[config.mk]
export PLATFORM = asap7
export DESIGN_NAME = msg_counter_flat
export DESIGN_NICKNAME = d
export VERILOG_FILES = /design/src/rtl/msg_counter_pkg.sv /design/src/rtl/msg_counter_if.sv /design/src/rtl/msg_counter_timer.sv /design/src/rtl/msg_counter.sv /design/src/flat_wrapper.sv
export SDC_FILE = /design/constraint.sdc
export NUM_CORES = 1
export LEC_CHECK = 0
export ABC_AREA = 1
export BUFFER_PORTS_ARGS = -buffer_cell BUFx2_ASAP7_75t_R
export CORE_MARGIN = 1
export CORE_UTILIZATION = 49
export CORNER = TC
export DETAILED_ROUTE_END_ITERATION = 12
export PLACE_DENSITY = 0.72
export SLEW_MARGIN = 5
export SYNTH_ARGS = -nofsm -noshare
export SYNTH_HDL_FRONTEND = slang
export SYNTH_SLANG_ARGS = --single-unit
[constraint.sdc]
# times in ps, capacitances in fF
create_clock -name count -period 241 [get_ports count]
set_clock_uncertainty 15 [all_clocks]
set_input_delay 24.1 -clock count [delete_from_list [all_inputs] [get_ports count]]
set_output_delay 24.1 -clock count [all_outputs]
set_load 1 [all_outputs]
[src/rtl/msg_counter_pkg.sv]
// msg_counter_pkg: shared state encoding and default parameter values for msg_counter.
`default_nettype none
`timescale 1ns/1ps

package msg_counter_pkg;

  typedef enum logic [1:0] {
    IDLE    = 2'd0,
    COLLECT = 2'd1,
    READY   = 2'd2
  } msg_state_e;

  localparam int DEF_MSG_LEN   = 3;
  localparam int DEF_MSG_CNT_W = 8;
  localparam int DEF_TIMEOUT   = 16;

endpackage

`default_nettype wire

[src/rtl/msg_counter_if.sv]
// msg_counter_if: symbol/ack inputs and message status outputs between front-end, counter and consumer.
`default_nettype none
`timescale 1ns/1ps

interface msg_counter_if #(
  parameter int MSG_LEN   = msg_counter_pkg::DEF_MSG_LEN,
  parameter int MSG_CNT_W = msg_counter_pkg::DEF_MSG_CNT_W
);
  localparam int SYM_W = $clog2(MSG_LEN + 1);

  logic                 sym_en;
  logic                 clr;
  logic                 msg_ack;
  logic                 msg_rdy;
  logic [SYM_W-1:0]     sym_cnt;
  logic [MSG_CNT_W-1:0] msg_cnt;
  logic                 ovf;
  logic                 msg_abort;

  modport master (
    output sym_en, clr, msg_ack,
    input  msg_rdy, sym_cnt, msg_cnt, ovf, msg_abort
  );

  modport slave (
    input  sym_en, clr, msg_ack,
    output msg_rdy, sym_cnt, msg_cnt, ovf, msg_abort
  );

endinterface

`default_nettype wire

[src/rtl/msg_counter_timer.sv]
// msg_timeout_timer: reloadable down-counter; o_expire flags TIMEOUT consecutive cycles without i_load.
`default_nettype none
`timescale 1ns/1ps

module msg_timeout_timer #(
  parameter int TIMEOUT = 16
) (
  input  wire logic clk,
  input  wire logic rst_n,
  input  wire logic i_load,
  output logic      o_expire
);

  localparam int CW = (TIMEOUT > 1) ? $clog2(TIMEOUT) : 1;
  localparam logic [CW-1:0] c_reload = CW'(TIMEOUT - 1);
  localparam logic [CW-1:0] c_one    = CW'(1);

  logic [CW-1:0] r_cnt;

  always_ff @(posedge clk or negedge rst_n) begin
    if (!rst_n) begin
      r_cnt <= c_reload;
    end else if (i_load) begin
      r_cnt <= c_reload;
    end else if (r_cnt != '0) begin
      r_cnt <= r_cnt - c_one;
    end
  end

  // The expiry cycle is the TIMEOUT-th idle one, so a strobe on it still wins.
  assign o_expire = !i_load && (r_cnt == '0);

endmodule

`default_nettype wire

[src/rtl/msg_counter.sv]
// msg_counter: collects MSG_LEN symbol strobes into a message held until acknowledged.
// Optional idle abort in COLLECT is built when MSG_TIMEOUT_EN is defined.
`default_nettype none
`timescale 1ns/1ps

module msg_counter
  import msg_counter_pkg::*;
#(
  parameter int MSG_LEN   = DEF_MSG_LEN,
  parameter int MSG_CNT_W = DEF_MSG_CNT_W,
  parameter int TIMEOUT   = DEF_TIMEOUT
) (
  input  wire logic      count,
  input  wire logic      rst,
  msg_counter_if.slave   bus
);

  localparam int SYM_W = $clog2(MSG_LEN + 1);
  localparam logic [SYM_W-1:0]     c_msg_len  = SYM_W'(MSG_LEN);
  localparam logic [SYM_W-1:0]     c_sym_one  = SYM_W'(1);
  localparam logic [MSG_CNT_W-1:0] c_msg_one  = MSG_CNT_W'(1);
  localparam msg_state_e           c_first_st = (MSG_LEN == 1) ? READY : COLLECT;

  generate
    if (MSG_LEN < 1 || MSG_LEN > 255 || TIMEOUT < 1) begin : g_param_range_invalid
      // Empty marker scope: its presence in the hierarchy exposes an illegal configuration.
    end
  endgenerate

  msg_state_e           r_state, w_state;
  logic [SYM_W-1:0]     r_sym_cnt, w_sym_cnt;
  logic [MSG_CNT_W-1:0] r_msg_cnt, w_msg_cnt;
  logic                 r_ovf, w_ovf;
  logic                 r_abort, w_abort;
  logic                 r_msg_rdy;
  logic                 w_tmr_expire;

`ifdef MSG_TIMEOUT_EN
  logic w_tmr_load;

  // Held at reload outside COLLECT, so entering COLLECT always starts a fresh window.
  assign w_tmr_load = (r_state != COLLECT) || bus.sym_en;

  msg_timeout_timer #(
    .TIMEOUT (TIMEOUT)
  ) u_timer (
    .clk      (count),
    .rst_n    (rst),
    .i_load   (w_tmr_load),
    .o_expire (w_tmr_expire)
  );
`else
  assign w_tmr_expire = 1'b0;
`endif

  always_comb begin
    w_state   = r_state;
    w_sym_cnt = r_sym_cnt;
    w_msg_cnt = r_msg_cnt;
    w_ovf     = r_ovf;
    w_abort   = 1'b0;

    if (bus.clr) begin
      w_state   = IDLE;
      w_sym_cnt = '0;
      w_msg_cnt = '0;
      w_ovf     = 1'b0;
    end else begin
      case (r_state)
        IDLE: begin
          if (bus.sym_en) begin
            w_state   = c_first_st;
            w_sym_cnt = c_sym_one;
          end
        end
        COLLECT: begin
          if (bus.sym_en) begin
            w_sym_cnt = r_sym_cnt + c_sym_one;
            if (w_sym_cnt == c_msg_len) begin
              w_state = READY;
            end
          end else if (w_tmr_expire) begin
            w_state   = IDLE;
            w_sym_cnt = '0;
            w_abort   = 1'b1;
          end
        end
        READY: begin
          if (bus.msg_ack) begin
            w_msg_cnt = r_msg_cnt + c_msg_one;
            if (bus.sym_en) begin
              // The coincident symbol opens the next message rather than overflowing.
              w_state   = c_first_st;
              w_sym_cnt = c_sym_one;
            end else begin
              w_state   = IDLE;
              w_sym_cnt = '0;
            end
          end else if (bus.sym_en) begin
            w_ovf = 1'b1;
          end
        end
        default: begin
          w_state   = IDLE;
          w_sym_cnt = '0;
        end
      endcase
    end
  end

  always_ff @(posedge count or negedge rst) begin
    if (!rst) begin
      r_state   <= IDLE;
      r_sym_cnt <= '0;
      r_msg_cnt <= '0;
      r_ovf     <= 1'b0;
      r_abort   <= 1'b0;
      r_msg_rdy <= 1'b0;
    end else begin
      r_state   <= w_state;
      r_sym_cnt <= w_sym_cnt;
      r_msg_cnt <= w_msg_cnt;
      r_ovf     <= w_ovf;
      r_abort   <= w_abort;
      r_msg_rdy <= (w_state == READY);
    end
  end

  assign bus.msg_rdy   = r_msg_rdy;
  assign bus.sym_cnt   = r_sym_cnt;
  assign bus.msg_cnt   = r_msg_cnt;
  assign bus.ovf       = r_ovf;
  assign bus.msg_abort = r_abort;

endmodule

`default_nettype wire

[src/flat_wrapper.sv]
// flat-port wrapper written by rule: the top's interface ports become plain ports
module msg_counter_flat import msg_counter_pkg::*;
#(
  parameter int MSG_LEN   = DEF_MSG_LEN,
  parameter int MSG_CNT_W = DEF_MSG_CNT_W,
  parameter int TIMEOUT   = DEF_TIMEOUT
)
  (count, rst, bus_sym_en, bus_clr, bus_msg_ack, bus_msg_rdy, bus_sym_cnt, bus_msg_cnt, bus_ovf, bus_msg_abort);
  msg_counter_if #(.MSG_LEN(MSG_LEN), .MSG_CNT_W(MSG_CNT_W)) bus_i ();
  input  wire logic count;
  input  wire logic rst;
  input wire logic [$bits(bus_i.sym_en)-1:0] bus_sym_en;
  input wire logic [$bits(bus_i.clr)-1:0] bus_clr;
  input wire logic [$bits(bus_i.msg_ack)-1:0] bus_msg_ack;
  output wire logic [$bits(bus_i.msg_rdy)-1:0] bus_msg_rdy;
  output wire logic [$bits(bus_i.sym_cnt)-1:0] bus_sym_cnt;
  output wire logic [$bits(bus_i.msg_cnt)-1:0] bus_msg_cnt;
  output wire logic [$bits(bus_i.ovf)-1:0] bus_ovf;
  output wire logic [$bits(bus_i.msg_abort)-1:0] bus_msg_abort;
  assign bus_i.sym_en = bus_sym_en;
  assign bus_i.clr = bus_clr;
  assign bus_i.msg_ack = bus_msg_ack;
  assign bus_msg_rdy = bus_i.msg_rdy;
  assign bus_sym_cnt = bus_i.sym_cnt;
  assign bus_msg_cnt = bus_i.msg_cnt;
  assign bus_ovf = bus_i.ovf;
  assign bus_msg_abort = bus_i.msg_abort;
  msg_counter #(.MSG_LEN(MSG_LEN), .MSG_CNT_W(MSG_CNT_W), .TIMEOUT(TIMEOUT)) u_core (.count(count), .rst(rst), .bus(bus_i));
endmodule
==> results.md <==
Run status:
- The flow ran to the end, and the final reports show no timing, DRC or antenna violations.

Power and ir drop:
- The share of total power dissipated in combinational logic is 0.250.
- Across the VDD grid, the largest voltage drop is 2.653 mV.
- The total power per unit cell area is between 6000 and 7000 nW/um2.
- Of the total power, registers draw 0.403.
- The power dissipated by switching net loads is 0.00003792 W.
- Cell internal power was estimated by the tool at slightly below 0.00007 W.
- The clock group share of total power is 0.347.
- Of the total power, the share spent switching nets is 0.3549.
- For this design the static power due to leakage is ~11 nW.

Detailed routing:
- The number of vias per cell after detailed routing is between 5 and 6.
- After detailed routing, the average wire length per cell comes to between 1 and 1.5 um.
- The first detailed-routing pass took 2 iterations.
- Once detail routing completed, the nets flagged for antenna violations numbered 0.
- The detailed router placed just under 900 vias in this run.
- The number of design-rule violations left by the first detailed-router iteration is 5.
- The number of design rule violations left after detail routing is 0.
- The wire length after detailed routing is a little over 200 um.

Final layout:
- The net count of the finished layout is 138.
- Relative to the synthesized area, the layout overhead comes to 32.64%.
- The number of diodes is 0.
- The number of filler cells placed in the layout is approximately 140.
- Of the cells placed in the final design, the portion with a size suffix greater than 1 is 0.3333.
- The post-route core utilization is 0.7013.

Global routing:
- The first global-routing pass estimated around 350 um of wire.
- Global routing finished with a remaining overflow of 0.
- The number of global-route vias before repair is between 800 and 900.
- Entering global routing, the biggest net connects 14 pins.
- Across every metal layer, demand over resource in global routing totals 0.05595.

Synthesis:
- Counting flops and latches in the post-synthesis netlist gives 13.
- The average cell area after synthesis is approximately 0.13 um2.
- The cell count after synthesis came out at 90.
- For this run, the number of Yosys warnings is 1.
- The portion of the post-synthesis area used by sequential elements is 0.4178.
- The synthesized netlist contains 23 unique library cells.
- The synthesized netlist occupies a cell area of roughly 12 um2.

Setup path:
- The sort of element at the start of the critical path is a flip-flop.
- The largest single stage delay on the critical path is 67 ps.
- The highest-delay cell along the critical path is DFFASRHQNx1_ASAP7_75t_R.
- By startpoint and endpoint, the worst setup path is classified as flip-flop to primary output.
- Data arrives at the worst endpoint at between 150 and 200 ps.
- The number of buffers and inverters on the critical path is 4.
- The endpoint kind of the worst setup timing path is a primary output.
- The highest fanout seen on the critical path is 5.
- The count of cell instances traversed by the critical path is 4.
- The dominant delay contributor by cell family on the critical path is buffers and inverters.
- The most used cell along the critical path is BUFx3_ASAP7_75t_R.
- The number of cells on the worst reg-to-reg path is 6.
- At the worst endpoint, the required time is roughly 200 ps.
- The signal on the critical path passes through BUFx3 > INVx1 > BUFx3 > BUFx2.

Clocking:
- The TritonCTS clock tree is done.
- The post-CTS setup buffer count is 0.
- The number of buffers added to fix hold violations after cts is 5.
- The number of buffers on the longest clock path is 2.
- After clock tree synthesis, the clock-pin slew on the worst setup and hold paths is 23 ps.
- The total CTS buffers is 3.
- The clock latency reported for the late side of the worst-skew pair is approximately 41 ps.
- The count of cells resized by post-cts repair is 0.
- The clock tree root buffer cell is BUFx2_ASAP7_75t_R.
- For this design, the sink count on the clock tree is 13.
- In this run the number of H-tree levels came out at 1.

Die:
- For this design the top-level I/O count stands at 18.
- The placeable core region is 22.31 um2.
- The height of the chip is 6.906 um.
- The floorplan has 17 rows.
- The die is just under 7 um wide.
- The initial core utilization is 0.5288.
- The area of the die is 47.69 um2.

STA:
- The fraction of the cycle the final worst path needs is 0.9564.
- The count of endpoints failing hold in the final timing report was 0.
- Across all setup checks in the final design, the least slack found is 10.52 ps.
- Setup violations remaining at the end of the flow were counted as 0.
- Timing would allow up to around 4.3 GHz.
- For the finished layout, the period the worst path requires is roughly 230 ps.
- Setup repair after global routing left no endpoint under its margin.
- The worst-margin pin slew is 57.01 ps.
- The headroom to the max-slew limit is 0.8218.
- The final number of max-transition violations was 0.

Placed design:
- The final weighted congestion in routability-driven placement is between 0.4 and 0.5.
- After legalization and detailed placement, the total HPWL measured ~170 um.
- In this run the tool buffered the top-level ports with 16 buffer cells.
- The placement-stage worst setup slack is 11.09 ps.

Job:
- The max capacitance violation total is 0.

Worst hold path:
- The worst hold path passes through 3 cells.
- The path type of the worst min-delay path is primary input to flip-flop.
metal layers:
layer	part of all wire	routed length (um)	track usage
M7	0	0	0
M6	0	0	0
M5	0.044	9	0.02802
M4	0.078	16	0.01630
M3	0.50	103	0.1157
M2	0.37	75	0.1127
registers in the layout, summed over array words and instances (netlist names):
name                cells
u_core.bus.msg_cnt      8
u_core.bus.msg_rdy      1
u_core.bus.ovf          1
u_core.bus.sym_cnt      2
u_core.r_state          1
stage by stage:
stage          hold slack (ps)  std cells  area [um2]  total power (W)  setup TNS, ps
3_5_place_dp             16.26        157       14.99       0.00006961              0
6_report                 6.970        166       15.64        0.0001069              0
4_1_cts                  6.532        166       15.64        0.0001075              0
3_3_place_gp             15.97        157       14.99       0.00006930              0
2_1_floorplan           -12.06        102       12.38       0.00006159         -53.48
5_1_grt                  6.365        166       15.64        0.0001108              0
cells in the mapped netlist (all sizes together):
library cell  number  share of area
AO22               1          0.011
DFFASRHQN         13           0.42
AND2               2          0.015
INV               17          0.066
AO32               1         0.0099
NOR3               2          0.027
OAI21              6          0.059
OA21               2          0.017
XOR2               2          0.027
TIELO              1         0.0037
NAND2             14           0.11
AO221              1          0.012
AOI21              5          0.049
AO21               2          0.015
NOR2              12          0.099
AND3               2          0.015
OR3                4          0.030
BUF                2          0.014
TIEHI              1         0.0037
worst reg2reg max path, stage by stage, from the launching register on:
cell	delay, ps
DFFASRHQNx1_ASAP7_75t_R	67
INVx2_ASAP7_75t_R	15
NOR2x1_ASAP7_75t_R	16
AOI21x1_ASAP7_75t_R	21
BUFx3_ASAP7_75t_R	34
OR3x1_ASAP7_75t_R	33
AOI21x1_ASAP7_75t_R	12
cells in the final DEF (no fill, tap or decap), drive strengths merged:
cell,Yosys,layout
XOR2,2,2
AO21,2,2
TIEHI,1,13
BUF,2,32
TIELO,1,1
AO221,1,1
NOR2,12,12
AND3,2,2
OAI21,6,6
AO22,1,1
AOI21,5,5
DFFASRHQN,13,13
INV,17,17
AO32,1,1
NAND2,14,14
NOR3,2,2
OR3,4,4
AND2,2,2
OA21,2,2
cell families (layout without fill, tap and decap cells):
| logic type | Yosys count | count (layout) | share of synthesized area |
|---|---|---|---|
| xor+xnor | 2 | 2 | 0.02719 |
| buf+inv | 19 | 49 | 0.07911 |
| flops | 13 | 13 | 0.4178 |
| simple gates | 36 | 36 | 0.2942 |
| compound gates | 18 | 18 | 0.1743 |
| other cells | 2 | 14 | 0.007417 |
worst paths after layout:
kind	endpoint	slack, ps	from
worst min register to register	u_core.bus.ovf$_DFFE_PN0P_	43	u_core.bus.ovf$_DFFE_PN0P_
max in group asynchronous	u_core.bus.msg_cnt[3]$_DFFE_PN0P_	178	rst
worst min-delay path	u_core.bus.msg_rdy$_DFF_PN0_	7	bus_sym_en
worst max register to register	u_core.bus.msg_cnt[5]$_DFFE_PN0P_	12	u_core.r_state[0]$_DFF_PN0_
min in group asynchronous	u_core.bus.sym_cnt[1]$_DFFE_PN0P_	12	rst
worst max-delay path	bus_msg_rdy	11	u_core.bus.msg_rdy$_DFF_PN0_
power by group through the flow:
stage	sequential [W]	combinational [W]	clock, W
after floorplan	0.0000446	0.0000170	0
after global routing	0.0000432	0.0000282	0.0000394
after global placement	0.0000441	0.0000252	0
after CTS	0.0000431	0.0000268	0.0000377
after detailed placement	0.0000443	0.0000253	0
final	0.0000430	0.0000267	0.0000371
final cells by class:
class	count	area, um2	share of cell area
Tie cell	14	0.6124	0.03914
Inverter	17	0.7727	0.04939
Multi-Input combinational cell	56	5.905	0.3774
Clock buffer	4	0.2916	0.01864
Sequential cell	13	4.928	0.3150
Timing Repair Buffer	28	2.143	0.1370
Tap cell	34	0.9914	0.06337
Power figures use the tool's default switching activity.
